==> src/rtl/ev22_register_bank_if.sv <==
`default_nettype none
// ============================================================================
// Module      : ev22_register_bank_if
// Description : Write-back, peripheral and readout bundle for the EV22
//               register bank.
// Revision    : 1.0
// ============================================================================
interface ev22_register_bank_if #(
  parameter int DATA_WIDTH = 16
);
  logic                       updateBlock;
  logic                       Wr_En;
  logic [5:0]                 Sel_W;
  logic [DATA_WIDTH-1:0]      Data_W;
  logic                       Wr_WReg;
  logic [DATA_WIDTH-1:0]      Data_WReg;
  logic [DATA_WIDTH-1:0]      PI0;
  logic [DATA_WIDTH-1:0]      PI1;
  logic                       Err_Clr;
  logic [32*DATA_WIDTH-1:0]   Regs_Flat;
  logic [DATA_WIDTH-1:0]      Working_Register;
  logic [DATA_WIDTH-1:0]      PO0;
  logic [DATA_WIDTH-1:0]      PO1;
  logic                       Wr_Err;

  modport master (
    output updateBlock, Wr_En, Sel_W, Data_W, Wr_WReg, Data_WReg,
           PI0, PI1, Err_Clr,
    input  Regs_Flat, Working_Register, PO0, PO1, Wr_Err
  );

  modport slave (
    input  updateBlock, Wr_En, Sel_W, Data_W, Wr_WReg, Data_WReg,
           PI0, PI1, Err_Clr,
    output Regs_Flat, Working_Register, PO0, PO1, Wr_Err
  );
endinterface
`default_nettype wire

==> src/rtl/ev22_register_bank.sv <==
`default_nettype none
// ============================================================================
// Module      : ev22_register_bank
// Description : Architectural registers r0..r34 with synchronized peripheral
//               inputs, output ports and sticky illegal-write flag.
// Revision    : 1.0
// ============================================================================
module ev22_register_bank #(
  parameter int                    DATA_WIDTH  = 16,
  parameter int                    SYNC_STAGES = 2,
  parameter logic [DATA_WIDTH-1:0] W_RESET     = '0
) (
  input  logic                   clk,
  input  logic                   reset,
  ev22_register_bank_if.slave    bus
);

  localparam int NUM_GP = 28;

  logic [DATA_WIDTH-1:0]    gp_q     [NUM_GP];
  logic [DATA_WIDTH-1:0]    pi0_sync [SYNC_STAGES];
  logic [DATA_WIDTH-1:0]    pi1_sync [SYNC_STAGES];
  logic [DATA_WIDTH-1:0]    po0_q;
  logic [DATA_WIDTH-1:0]    po1_q;
  logic [DATA_WIDTH-1:0]    w_q;
  logic                     err_q;
  logic                     commit;
  logic                     wreg_commit;
  logic                     sel_illegal;
  logic [32*DATA_WIDTH-1:0] regs_flat;

  assign commit      = bus.updateBlock & bus.Wr_En;
  assign wreg_commit = bus.updateBlock & bus.Wr_WReg;
  // 28/29 are read-only but legal, so they are excluded from the error set
  assign sel_illegal = (bus.Sel_W == 6'd30) | (bus.Sel_W == 6'd31) |
                       (bus.Sel_W > 6'd34);

  always_ff @(posedge clk) begin
    if (reset) begin
      for (int i = 0; i < NUM_GP; i++) begin
        gp_q[i] <= '0;
      end
    end else if (commit) begin
      for (int i = 0; i < NUM_GP; i++) begin
        if (bus.Sel_W == 6'(i)) begin
          gp_q[i] <= bus.Data_W;
        end
      end
    end
  end

  // Synchronizers run regardless of updateBlock
  always_ff @(posedge clk) begin
    if (reset) begin
      for (int k = 0; k < SYNC_STAGES; k++) begin
        pi0_sync[k] <= '0;
        pi1_sync[k] <= '0;
      end
    end else begin
      pi0_sync[0] <= bus.PI0;
      pi1_sync[0] <= bus.PI1;
      for (int k = 1; k < SYNC_STAGES; k++) begin
        pi0_sync[k] <= pi0_sync[k-1];
        pi1_sync[k] <= pi1_sync[k-1];
      end
    end
  end

  always_ff @(posedge clk) begin
    if (reset) begin
      po0_q <= '0;
      po1_q <= '0;
    end else if (commit) begin
      if (bus.Sel_W == 6'd32) begin
        po0_q <= bus.Data_W;
      end
      if (bus.Sel_W == 6'd33) begin
        po1_q <= bus.Data_W;
      end
    end
  end

  // Dedicated working-register write takes priority over an indexed one
  always_ff @(posedge clk) begin
    if (reset) begin
      w_q <= W_RESET;
    end else if (wreg_commit) begin
      w_q <= bus.Data_WReg;
    end else if (commit && (bus.Sel_W == 6'd34)) begin
      w_q <= bus.Data_W;
    end
  end

  always_ff @(posedge clk) begin
    if (reset) begin
      err_q <= 1'b0;
    end else if (commit && sel_illegal) begin
      err_q <= 1'b1;
    end else if (bus.Err_Clr) begin
      err_q <= 1'b0;
    end
  end

  always_comb begin
    regs_flat = '0;
    for (int i = 0; i < NUM_GP; i++) begin
      regs_flat[i*DATA_WIDTH +: DATA_WIDTH] = gp_q[i];
    end
    regs_flat[28*DATA_WIDTH +: DATA_WIDTH] = pi0_sync[SYNC_STAGES-1];
    regs_flat[29*DATA_WIDTH +: DATA_WIDTH] = pi1_sync[SYNC_STAGES-1];
    regs_flat[30*DATA_WIDTH +: DATA_WIDTH] = po0_q;
    regs_flat[31*DATA_WIDTH +: DATA_WIDTH] = po1_q;
  end

  assign bus.Regs_Flat        = regs_flat;
  assign bus.Working_Register = w_q;
  assign bus.PO0              = po0_q;
  assign bus.PO1              = po1_q;
  assign bus.Wr_Err           = err_q;

endmodule
`default_nettype wire

==> src/flat_wrapper.sv <==
// flat-port wrapper written by rule: the top's interface ports become plain ports
module ev22_register_bank_flat 
#(
  parameter int                    DATA_WIDTH  = 16,
  parameter int                    SYNC_STAGES = 2,
  parameter logic [DATA_WIDTH-1:0] W_RESET     = '0
)
  (clk, reset, bus_updateBlock, bus_Wr_En, bus_Sel_W, bus_Data_W, bus_Wr_WReg, bus_Data_WReg, bus_PI0, bus_PI1, bus_Err_Clr, bus_Regs_Flat, bus_Working_Register, bus_PO0, bus_PO1, bus_Wr_Err);
  ev22_register_bank_if #(.DATA_WIDTH(DATA_WIDTH)) bus_i ();
  input  logic clk;
  input  logic reset;
  input wire logic [$bits(bus_i.updateBlock)-1:0] bus_updateBlock;
  input wire logic [$bits(bus_i.Wr_En)-1:0] bus_Wr_En;
  input wire logic [$bits(bus_i.Sel_W)-1:0] bus_Sel_W;
  input wire logic [$bits(bus_i.Data_W)-1:0] bus_Data_W;
  input wire logic [$bits(bus_i.Wr_WReg)-1:0] bus_Wr_WReg;
  input wire logic [$bits(bus_i.Data_WReg)-1:0] bus_Data_WReg;
  input wire logic [$bits(bus_i.PI0)-1:0] bus_PI0;
  input wire logic [$bits(bus_i.PI1)-1:0] bus_PI1;
  input wire logic [$bits(bus_i.Err_Clr)-1:0] bus_Err_Clr;
  output wire logic [$bits(bus_i.Regs_Flat)-1:0] bus_Regs_Flat;
  output wire logic [$bits(bus_i.Working_Register)-1:0] bus_Working_Register;
  output wire logic [$bits(bus_i.PO0)-1:0] bus_PO0;
  output wire logic [$bits(bus_i.PO1)-1:0] bus_PO1;
  output wire logic [$bits(bus_i.Wr_Err)-1:0] bus_Wr_Err;
  assign bus_i.updateBlock = bus_updateBlock;
  assign bus_i.Wr_En = bus_Wr_En;
  assign bus_i.Sel_W = bus_Sel_W;
  assign bus_i.Data_W = bus_Data_W;
  assign bus_i.Wr_WReg = bus_Wr_WReg;
  assign bus_i.Data_WReg = bus_Data_WReg;
  assign bus_i.PI0 = bus_PI0;
  assign bus_i.PI1 = bus_PI1;
  assign bus_i.Err_Clr = bus_Err_Clr;
  assign bus_Regs_Flat = bus_i.Regs_Flat;
  assign bus_Working_Register = bus_i.Working_Register;
  assign bus_PO0 = bus_i.PO0;
  assign bus_PO1 = bus_i.PO1;
  assign bus_Wr_Err = bus_i.Wr_Err;
  ev22_register_bank #(.DATA_WIDTH(DATA_WIDTH), .SYNC_STAGES(SYNC_STAGES), .W_RESET(W_RESET)) u_core (.clk(clk), .reset(reset), .bus(bus_i));
endmodule
==> config.mk <==
export PLATFORM = ihp-sg13g2
export DESIGN_NAME = ev22_register_bank_flat
export DESIGN_NICKNAME = d
export VERILOG_FILES = /design/src/rtl/ev22_register_bank_if.sv /design/src/rtl/ev22_register_bank.sv /design/src/flat_wrapper.sv
export SDC_FILE = /design/constraint.sdc
export NUM_CORES = 1
export LEC_CHECK = 0
export ABC_AREA = 1
export BUFFER_PORTS_ARGS = -buffer_cell sg13g2_buf_2
export CAP_MARGIN = 0
export CORE_MARGIN = 20
export CORE_UTILIZATION = 53
export DETAILED_ROUTE_END_ITERATION = 8
export PLACE_DENSITY_LB_ADDON = 0.05
export SETUP_SLACK_MARGIN = 0.15
export SLEW_MARGIN = 20
export SYNTH_ARGS = -nofsm -noshare
export SYNTH_HDL_FRONTEND = slang
export SYNTH_SLANG_ARGS = --single-unit
==> constraint.sdc <==
create_clock -name clk -period 1 [get_ports clk]
set_input_delay 0 -clock clk [delete_from_list [all_inputs] [get_ports clk]]
set_output_delay 0 -clock clk [all_outputs]
set_load 0.05 [all_outputs]
== Word level (Yosys, flattened, before mapping) ==
Memories as Yosys holds them, arrays and structs flattened.
Index checks and enable logic that the tools add are counted.
Word-level totals
  bits in registers: 49
  bits in writable memories: 512
  input bits: 76
  output and inout bits: 561
  logic and storage cells: 234
  memories: 3
Memories
  u_core.gp_q: words 28, width 16, rd ports 28, clocked after memory_dff 0, write ports 28, RTL line ev22_register_bank.sv:20  | logic [DATA_WIDTH-1:0] gp_q [NUM_GP];
  u_core.pi0_sync: words 2, width 16, rd ports 2, clocked after memory_dff 0, write ports 2, RTL line ev22_register_bank.sv:21  | logic [DATA_WIDTH-1:0] pi0_sync [SYNC_STAGES];
  u_core.pi1_sync: words 2, width 16, rd ports 2, clocked after memory_dff 0, write ports 2, RTL line ev22_register_bank.sv:22  | logic [DATA_WIDTH-1:0] pi1_sync [SYNC_STAGES];
Cells by class
  $lt $le $gt $ge: 1
  equality and inequality tests: 32
  muxes and demuxes: 151
  bitwise gates (word level): 36
  reduce and logical (&&, ||, !) cells: 7
Operator list (count)
  two-way mux 16 bit: 34
  two-way mux 1 bit: 117
  equality test 6 x 5 -> 1 bit (second input constant): 14
  equality test 6 x 4 -> 1 bit (second input constant): 8
  OR 1 bit: 34
  equality test 6 x 3 -> 1 bit (second input constant): 4
  equality test 6 bit (second input constant): 3
  equality test 6 x 2 -> 1 bit (second input constant): 2
  equality test 6 x 1 -> 1 bit (second input constant): 1
  greater-than comparator 6 bit (second input constant): 1
  zero test 6 bit: 1
  AND reduction 2 bit: 2
  nonzero test 2 bit: 2
  bitwise AND 1 bit: 2
  logical AND 1 bit: 2

== Longest topological paths before layout ==
Gate-level depths: netlist (run 1).
  depth in word-level cells: 6
  gate-level depth with buffers: 12
  depth with buffers taken out: 8

== Worst setup path after synthesis (run 1) ==
OpenSTA, ideal clock, no wires.
  path type: input-to-reg
  start: in bus_Sel_W[1]
  end: reg u_core.w_q[10] (netlist: u_core.bus.Working_Register[10])
  setup time: 0.127 ns
  data arrival time: 0.736 ns
  data required time: 0.873 ns
  slack: 0.138 ns
  stages: 12
  path buffers: 4
  path through: buf_8 inv_4 nor2_2 buf_8 inv_8 nor2_2 nand2_2 buf_8 nand2_2 buf_8 nand2_2 a21oi_2
On the way
  word-level cells in the longest chain between the ends: 3
Ends and longest elaborated chain
  start, declared: RTL line flat_wrapper.sv:14  | input wire logic [$bits(bus_i.Sel_W)-1:0] bus_Sel_W;
  equality test 6 bit: RTL line ev22_register_bank.sv:89  | end else if (commit && (bus.Sel_W == 6'd34)) begin
  logical AND 1 bit: RTL line ev22_register_bank.sv:89
  nonzero test 2 bit (no source line)
  end signal, assigned: RTL line ev22_register_bank.sv:88  | w_q <= bus.Data_WReg;
  end signal, assigned: RTL line ev22_register_bank.sv:90  | w_q <= bus.Data_W;
  end, declared: RTL line ev22_register_bank.sv:25  | logic [DATA_WIDTH-1:0] w_q;
Every way passes these cells.
A chain may end at the register's enable or synchronous reset.

==> results.cfg, run 1 <==
[status]
status = finished, violations left
violations = max-fanout violations

[pwr]
clkPwrFrac = 0.392
ir_worst_vdd_v = 0.0224
power_switching_mw = 8.45
internal_power_mw = 45.6
power.total_mw = 54.0
sw_frac_of_total = 0.156
p_leak_nw = 1710
comb_power_share = 0.040
power_density_mw_per_mm2 = 907
seqPwrFrac = 0.568

[timing]
worst_pin_slew_ns = 0.293
clock.fmax_mhz = 1170
finalCriticalPeriod_ns = 0.856
fin_crit_sh = 0.856
setup_viol = 0
report.final.slew_viol_count = 0
fanout_violations = 1
holdWs_ns = 0.0636
rsz0062_at_grt = no
slew_headroom = 0.883
hold_viol = 0
skew_ns = 0.00164
fin_ws_ns = 0.144

[clock_tree]
tritoncts = built
cts_buffer_depth = 3
cts_root_buf = buf_16
clock_latency_ns = 0.32
htree_levels = 4
clk_pin_slew_ns = 0.02
clkSinkCount = 561
cts_buffers = 88

[setup_path]
criticalPathCategory = in -> reg
slowest_stage = nand2_1
cpPeakStageDelay_ns = 0.16
crit_family = simple AND/OR/NAND/NOR gates
cp_cell_sequence = buf_2 > nand2_1 > nor3_2 > buf_8 > buf_2 > nand2_1 > inv_4 > buf_2 > nand2_1 > o21ai_1
critical_path.max_fanout = 4
worstPathRequired_ns = 1.18
startpoint_type = input pin
worst_setup_path_end_kind = register
cp.arrival_ns = 1.04
cp_num_buf_inv = 5

[detailed_routing]
drt-initial-drc-count = 1251
routed-via-count = 20600
finalWirelength_mm = 123
wl_per_cell_um = 32.4
dr.pass1.iters = 4
final_antenna_net_count = 0
viasPerCell = 5.44
drcViolationCount = 0

[synthesis]
synth_top_area_frac = 0.642
seq_area_frac_synth = 0.642
synthesis.area_mm2 = 0.0428
yosys.cell_count.top_type = dfrbpq_1
ys_ff_latch = 561
ys_warn_count = 2
synth_common_cells = dfrbpq_1, o21ai_1, nand3_1
ys_types = 24
synthCells = 2297
syn_area_per_cell_um2 = 18.6
synthTopCellsByArea = dfrbpq_1, o21ai_1, nand3_1
synth_top_cell_by_area = dfrbpq_1
synthFlopType = dfrbpq_1

[die]
io_pins = 637
rows = 74
tap-cell-count = 0
die_width_um = 324
core_area_mm2 = 0.0794
die_area_mm2 = 0.105
start_util = 0.539
die_h_um = 324

[grt]
grt_pass1_wl_mm = 174
grt.overflow.total = 0
grt_max_degree = 17
grt_pass1_vias = 20500
track_usage = 0.147
antenna_found_initial = 0

[placed_design]
hpwl_mm = 97.4
pre_cts_ws_ns = -0.342
portBuffers = 636
dpl.cell_count = 3631
place_congestion = 0.619
place_area_mm2 = 0.0542

[layout]
n_antenna_cell = 0
fin_area_mm2 = 0.0596
drive_above_1_share = 0.268
final_cells = 3784
area_growth_pct = 39.2
nets = 3851

[min_path]
hold_class = in -> reg

[run]
drv_cap = 0
[kinds of logic (layout without fill, tap and decap cells)]
family	count (synthesis)	after routing	share of synthesized area
AND/OR/NAND/NOR	767	767	0.152
flip-flops	561	561	0.642
buffers and inverters	484	1411	0.0982
AO/OA/AOI/OAI	468	468	0.101
multiplexers	16	16	0.00678
other	1	561	0.000170
[repair_timing]
| action | CTS | global route |
|---|---|---|
| gates resized for setup | 2 | 5 |
| hold endpoints to repair | 49 | 0 |
| setup buffers | 0 | 5 |
| pin swaps | 0 | 1 |
| endpoints found under the setup margin | 8 | 129 |
| hold buffers | 49 | 0 |
[placed cells by master, fill, tap and decap left out, types with 64 or more instances in the layout]
master    count
buf_2       719
dfrbpq_1    561
tiehi       561
o21ai_1     416
nand3_1     343
nand2_1     278
inv_1       213
buf_1       196
buf_16      100
buf_8        67
nor2b_1      64
[area by class of cell]
type	count	area, um^2
clock inverters	1	5.44
tie cells	561	4070
clock buffers	98	4450
flip-flops and latches	561	27500
fillers	3343	19800
inverters	229	1300
repair buffers	1083	11100
multi-input cells	1251	11100
[flip-flops by register name (all words and copies together), names as in the netlist]
register	cells
u_core.gp_q	448
u_core.pi0_sync	32
u_core.pi1_sync	32
u_core.bus.PO0	16
u_core.bus.PO1	16
u_core.bus.Working_Register	16
u_core.bus.Wr_Err	1
[worst min-delay path, delay by kind of cell]
family / cells / cell delay, ns
buffers and inverters: 2 / 0.24
AOI/OAI and AO/OA: 1 / 0.10
[per-stage QoR]
step	setup TNS, ns	util
after floorplan	0	-
after global placement	-40.03	0.683
after detailed placement	-52.53	0.683
after CTS	0	0.749
after global routing	0	0.751
final	0	0.751
[per-layer routing]
metal | share of wire | GRT usage | wire, um | vias to the layer above
Metal5 | 0.000016 | 0 | 2 | -
Metal4 | 0.045 | 0.00651 | 5480 | 2
Metal3 | 0.44 | 0.236 | 54600 | 688
Metal2 | 0.51 | 0.360 | 62600 | 9613
Metal1 | - | - | - | 10300
[worst paths after layout]
check / cells after the start / start / end / slack (ns)
min reg2reg: 1 / u_core.pi1_sync[0][3] / u_core.pi1_sync[0][19] / 0.26
max: 10 / bus_Wr_En / u_core.gp_q[0][297] / 0.14
max reg2reg: 2 / u_core.gp_q[0][19] / u_core.gp_q[0][19] / 0.45
min: 3 / bus_Data_W[6] / u_core.gp_q[0][262] / 0.06
[power groups by stage]
stage	Sequential, mW	Combinational (mW)	Clock (mW)
final	30.7	2.18	21.2
after global routing	30.7	2.35	21.9
after CTS	30.7	2.11	21.1
after detailed placement	30.9	1.98	0
after global placement	30.9	1.96	0
after floorplan	31.0	1.03	0
Note: power is estimated with default switching activity, not from simulation.
==> run 2: changes to the inputs <==
==> constraint.sdc (replaced) <==
create_clock -name clk -period 0.95 [get_ports clk]
set_input_delay 0 -clock clk [delete_from_list [all_inputs] [get_ports clk]]
set_output_delay 0 -clock clk [all_outputs]
set_load 0.05 [all_outputs]
==> results.cfg, run 2 (synthesis results as in run 1) <==
[detailed_routing]
drcViolationCount = 0
dr.pass1.iters = 4
final_antenna_net_count = 0
viasPerCell = 5.38
drt-initial-drc-count = 1250
routed-via-count = 20500
finalWirelength_mm = 124
wl_per_cell_um = 32.4

[timing]
skew_ns = 0.00441
finalCriticalPeriod_ns = 0.779
hold_viol = 0
clock.fmax_mhz = 1280
fanout_violations = 1
worst_pin_slew_ns = 0.397
fin_ws_ns = 0.171
setup_viol = 0
slew_headroom = 0.842
report.final.slew_viol_count = 0
fin_crit_sh = 0.821
rsz0062_at_grt = yes

[setup_path]
cpPeakStageDelay_ns = 0.19
cp_cell_sequence = buf_2 > inv_4 > nor2_2 > buf_1 > buf_1 > buf_1 > nand3_1 > nand2_1
slowest_stage = buf_1
cp.arrival_ns = 0.98
criticalPathCategory = in -> reg
critical_path.max_fanout = 8
crit_path_frequent_cell = buf_1
startpoint_type = input pin
worstPathRequired_ns = 1.15
worst_setup_path_end_kind = register

[die]
start_util = 0.539
die_h_um = 324
die_width_um = 324
io_pins = 637
die_area_mm2 = 0.105
core_area_mm2 = 0.0794
tap-cell-count = 0
rows = 74

[grt]
antenna_found_initial = 0
grt_pass1_wl_mm = 175
grt.overflow.total = 0
track_usage = 0.148
grt_max_degree = 17
grt_pass1_vias = 20500

[clock_tree]
tritoncts = built
htree_levels = 4
clock_latency_ns = 0.33
cts_root_buf = buf_16
cts_buffer_depth = 3
cts_buffers = 88
clkSinkCount = 561
clk_pin_slew_ns = 0.02

[pwr]
seqPwrFrac = 0.568
ir_worst_vdd_v = 0.0383
comb_power_share = 0.041
power_density_mw_per_mm2 = 941
power_switching_mw = 8.84
p_leak_nw = 1680
sw_frac_of_total = 0.155
internal_power_mw = 48.0
clkPwrFrac = 0.391

[layout]
largest_register_ffs = 448
area_growth_pct = 41.2
n_antenna_cell = 0
nets = 3885
top_regs = u_core.gp_q (448), u_core.pi0_sync (32), u_core.pi1_sync (32)
n_fill_cell = 3312
regMostFlops = u_core.gp_q
most-common-layout-cells = buf_2, dfrbpq_1, tiehi, o21ai_1, nand3_1
drive_above_1_share = 0.281
final_common_cell = buf_2
fin_util = 0.761

[placed_design]
pre_cts_ws_ns = -0.185
portBuffers = 636
place_congestion = 0.627
hpwl_mm = 97.3

[run]
drv_cap = 0

[min_path]
hold_class = in -> reg

[status]
violations = max-fanout violations
status = finished, violations left
==> run 2: changes by cell type in the layout (fill, tap and decap cells not counted), sizes merged <==
cell / delta
buf: +33
dlygate4sd3: +1
==> run 2: layout make-up <==
class / instances / area, um^2 / area share
Timing Repair Buffer: 1117 / 12000 / 0.198
Multi-Input combinational cell: 1251 / 11100 / 0.184
Clock buffer: 98 / 4450 / 0.0736
Tie cell: 561 / 4070 / 0.0674
Inverter: 229 / 1310 / 0.0217
Clock inverter: 1 / 5.44 / 0.0000901
Sequential cell: 561 / 27500 / 0.455
==> run 2: worst paths after layout <==
kind,to,slack [ns],cells after the start,from
worst min-delay path,u_core.gp_q[0][215],0.04,4,bus_Data_W[7]
worst max-delay path,u_core.gp_q[0][226],0.17,8,bus_Sel_W[1]
worst min register to register,u_core.pi0_sync[0][17],0.25,1,u_core.pi0_sync[0][1]
worst max register to register,u_core.gp_q[0][299],0.37,2,u_core.gp_q[0][299]
==> run 2: metrics by stage <==
stage / power, mW / area [um^2] / hold slack [ns] / instances / setup TNS [ns]
floorplan: 33.7 / 47000 / 0.0901 / 2857 / 0
global placement: 34.7 / 54900 / 0.153 / 3661 / -38.37
detailed placement: 34.7 / 54900 / 0.155 / 3661 / -46.68
CTS: 56.8 / 60200 / 0.00198 / 3810 / 0
global route: 57.8 / 60400 / 0.0218 / 3818 / 0
finish: 56.9 / 60400 / 0.0376 / 3818 / 0
==> run 2: repair_timing <==
| action | 4_1_cts | 5_1_grt |
|---|---|---|
| hold buffers | 50 | 0 |
| endpoints found under the hold margin | 51 | 0 |
| endpoints found under the setup margin | 3 | 166 |
| setup buffers | 0 | 8 |
| gates resized for setup | 3 | 26 |
| pin swaps | 0 | 1 |
==> run 2: per-layer routing <==
layer	routed length, um	vias up	global-route usage
Metal5	1	-	0
Metal4	6040	2	0.0123
Metal3	54100	609	0.233
Metal2	63500	9559	0.362
Metal1	-	10400	-
==> run 2: worst max-delay path, delay by kind of cell <==
kind	cells	cell delay, ns
and+or+nand+nor	3	0.31
buffers and inverters	5	0.66
==> run 2: power by group through the flow <==
stage	clock network, mW	logic [mW]	registers, mW
after global routing	23.0	2.54	32.3
after global placement	0	2.12	32.5
after CTS	22.2	2.28	32.3
after detailed placement	0	2.14	32.5
after floorplan	0	1.09	32.7
final	22.2	2.36	32.3
==> run 3: changes to the inputs <==
--- a/config.mk
+++ b/config.mk
@@ -5,11 +5,11 @@
 export SDC_FILE = /design/constraint.sdc
 export NUM_CORES = 1
 export LEC_CHECK = 0
-export ABC_AREA = 1
+export ABC_AREA = 0
 export BUFFER_PORTS_ARGS = -buffer_cell sg13g2_buf_2
 export CAP_MARGIN = 0
 export CORE_MARGIN = 20
-export CORE_UTILIZATION = 53
+export CORE_UTILIZATION = 54
 export DETAILED_ROUTE_END_ITERATION = 8
 export PLACE_DENSITY_LB_ADDON = 0.05
 export SETUP_SLACK_MARGIN = 0.15
==> constraint.sdc (replaced) <==
create_clock -name clk -period 0.8 [get_ports clk]
set_input_delay 0 -clock clk [delete_from_list [all_inputs] [get_ports clk]]
set_output_delay 0 -clock clk [all_outputs]
set_load 0.05 [all_outputs]
==> results.cfg, run 3 <==
[min_path]
hold_class = in -> reg

[layout]
nets = 4322
n_fill_cell = 1816
seq_area_mm2 = 0.0281
n_antenna_cell = 0
most-common-layout-cells = buf_8, tiehi, buf_1, nand2_1, dfrbpq_2
area_growth_pct = 66.2
final_common_cell = buf_8
top_regs = u_core.gp_q (448), u_core.pi0_sync (32), u_core.pi1_sync (32)
largest_register_ffs = 448
regMostFlops = u_core.gp_q
drive_above_1_share = 0.429
multiInputGateArea_mm2 = 0.0156

[clock_tree]
clock_latency_ns = 0.33
cts_buffers = 88
cts_buffer_depth = 3
tritoncts = built
cts_root_buf = buf_16
htree_levels = 4
clk_pin_slew_ns = 0.03
clkSinkCount = 561

[grt]
antenna_found_initial = 0
grt_max_degree = 17
track_usage = 0.172
grt_pass1_wl_mm = 211
grt.overflow.total = 0
grt_pass1_vias = 23800

[detailed_routing]
wl_metal2_mm = 90.6
drcViolationCount = 0
dr.pass1.iters = 5
viasPerCell = 6.52
final_antenna_net_count = 0
wl_per_cell_um = 43.4
dr_wl_metal4_mm = 23.2
drt-initial-drc-count = 3118
finalWirelength_mm = 184
wl_metal3_mm = 69.9
routed-via-count = 27700

[synthesis]
synthFlopType = dfrbpq_1
yosys.cell_count.top_type = dfrbpq_1
synthCells = 2455
ys_warn_count = 2
synthesis.area_mm2 = 0.0459
ys_types = 28
synth_top_cell_by_area = dfrbpq_1
synthTopCellsByArea = dfrbpq_1, nand2_1, o21ai_1
seq_area_frac_synth = 0.599
syn_area_per_cell_um2 = 18.7
synth_common_cells = dfrbpq_1, nand2_1, o21ai_1
ys_ff_latch = 561
synth_top_area_frac = 0.599

[status]
violations = max-fanout violations, negative setup slack
status = finished, violations left

[die]
die_h_um = 331
io_pins = 637
rows = 76
core_area_mm2 = 0.0836
start_util = 0.549
die_width_um = 331
die_area_mm2 = 0.110
tap-cell-count = 0

[setup_path]
worst_setup_path_end_kind = register
worstPathRequired_ns = 0.98
cp_num_buf_inv = 8
slowest_stage = nand3b_1
critical_path.max_fanout = 6
cp.arrival_ns = 1.08
cpPeakStageDelay_ns = 0.14
startpoint_type = input pin
crit_path_frequent_cell = buf_4
crit_family = buffers and inverters
criticalPathCategory = in -> reg
worst-r2r-setup-slack_ns = 0.05
cp_cell_sequence = buf_16 > nand3b_1 > buf_4 > buf_8 > buf_8 > buf_1 > buf_1 > or4_1 > buf_4 > buf_4 > nand3b_1 > o21ai_1

[timing]
finalCriticalPeriod_ns = 0.894
rsz0062_at_grt = yes
fin_ws_ns = -0.0940
fanout_violations = 1
clock.fmax_mhz = 1120
setup_viol = 49
holdWs_ns = 0.00933
skew_ns = 0.00484
hold_viol = 0
slew_headroom = 0.892
fin_crit_sh = 1.12
worst_pin_slew_ns = 0.271
report.final.slew_viol_count = 0

[pwr]
comb_power_share = 0.056
internal_power_mw = 57.8
power_density_mw_per_mm2 = 915
clkPwrFrac = 0.392
power_switching_mw = 12.0
ir_worst_vdd_v = 0.0295
p_leak_nw = 1520
sw_frac_of_total = 0.172
seqPwrFrac = 0.551

[placed_design]
pre_cts_ws_ns = -0.535
hpwl_mm = 102
place_congestion = 0.632
portBuffers = 636

[run]
drv_cap = 0
run 3: cell count changes after synthesis, moves of 32 or more:
cell and delta:
nand3_1 -341, nand2_1 +267, inv_1 -212, a21oi_1 +186, o21ai_1 -171, nand3b_1 +138
nand2b_1 +110, buf_2 +40, nor3_1 +32
run 3: cell families (layout without fill, tap and decap cells):
group / count (synthesis) / in the layout / synth area share
and+or+nand+nor: 1072 / 1072 / 0.213
DFF: 561 / 561 / 0.599
AOI/OAI and AO/OA: 471 / 471 / 0.0931
buffers and inverters: 337 / 1577 / 0.0892
muxes: 13 / 13 / 0.00514
other: 1 / 561 / 0.000158
run 3: cell type report:
| class | count | area share |
|---|---|---|
| multi-input cells | 1556 | 0.204 |
| clock inverters | 1 | 0.0000714 |
| repair buffers | 1477 | 0.316 |
| tie cells | 561 | 0.0534 |
| clock buffers | 98 | 0.0583 |
| inverters | 1 | 0.0000714 |
| flip-flops and latches | 561 | 0.368 |
run 3: path summary, 6_finish.rpt:
path / startpoint / endpoint / cells after the start
worst max-delay path: reset / u_core.gp_q[0][102] / 12
worst min-delay path: bus_Data_W[1] / u_core.bus.Working_Register[1] / 3
worst max register to register: u_core.gp_q[0][73] / u_core.gp_q[0][73] / 3
worst min register to register: u_core.pi0_sync[0][9] / u_core.pi0_sync[0][25] / 1
run 3: per-stage QoR:
step                total power, mW  cells   util  TNS, ns  instance area [um^2]
floorplan                      40.4   3015      -   -32.41                 51200
global route                   70.6   4255  0.912    -1.73                 76200
finish                         69.8   4255  0.912    -1.91                 76200
detailed placement             41.5   3814  0.707  -164.12                 59100
global placement               41.5   3813  0.707  -141.15                 59100
CTS                            68.1   4087  0.840        0                 70200
run 3: timing repair:
item,4_1_cts,5_1_grt
pin swaps,33,117
hold endpoints to repair,132,9
gates resized for setup,756,781
hold buffers,76,5
gates cloned,0,0
setup buffers,98,164
setup endpoints to repair,1044,1087
run 3: power groups by stage:
stage / combinational [mW] / sequential [mW] / clock (mW)
global route: 4.10 / 38.5 / 28.0
floorplan: 1.56 / 38.8 / 0
CTS: 3.23 / 38.4 / 26.4
finish: 3.93 / 38.5 / 27.4
global placement: 2.80 / 38.7 / 0
detailed placement: 2.84 / 38.7 / 0
run 3: routing by layer:
| layer | track usage | vias to the layer above | share of wire |
|---|---|---|---|
| Metal1 | - | 11500 | - |
| Metal2 | 0.442 | 13700 | 0.49 |
| Metal3 | 0.248 | 2440 | 0.38 |
| Metal4 | 0.0178 | 84 | 0.13 |
| Metal5 | 0 | - | 0.0044 |
run 3: tightest hold or removal path: cells and delay by family:
| family | cells | cell delay (ns) |
|---|---|---|
| simple gates | 2 | 0.18 |
| buf+inv | 1 | 0.12 |
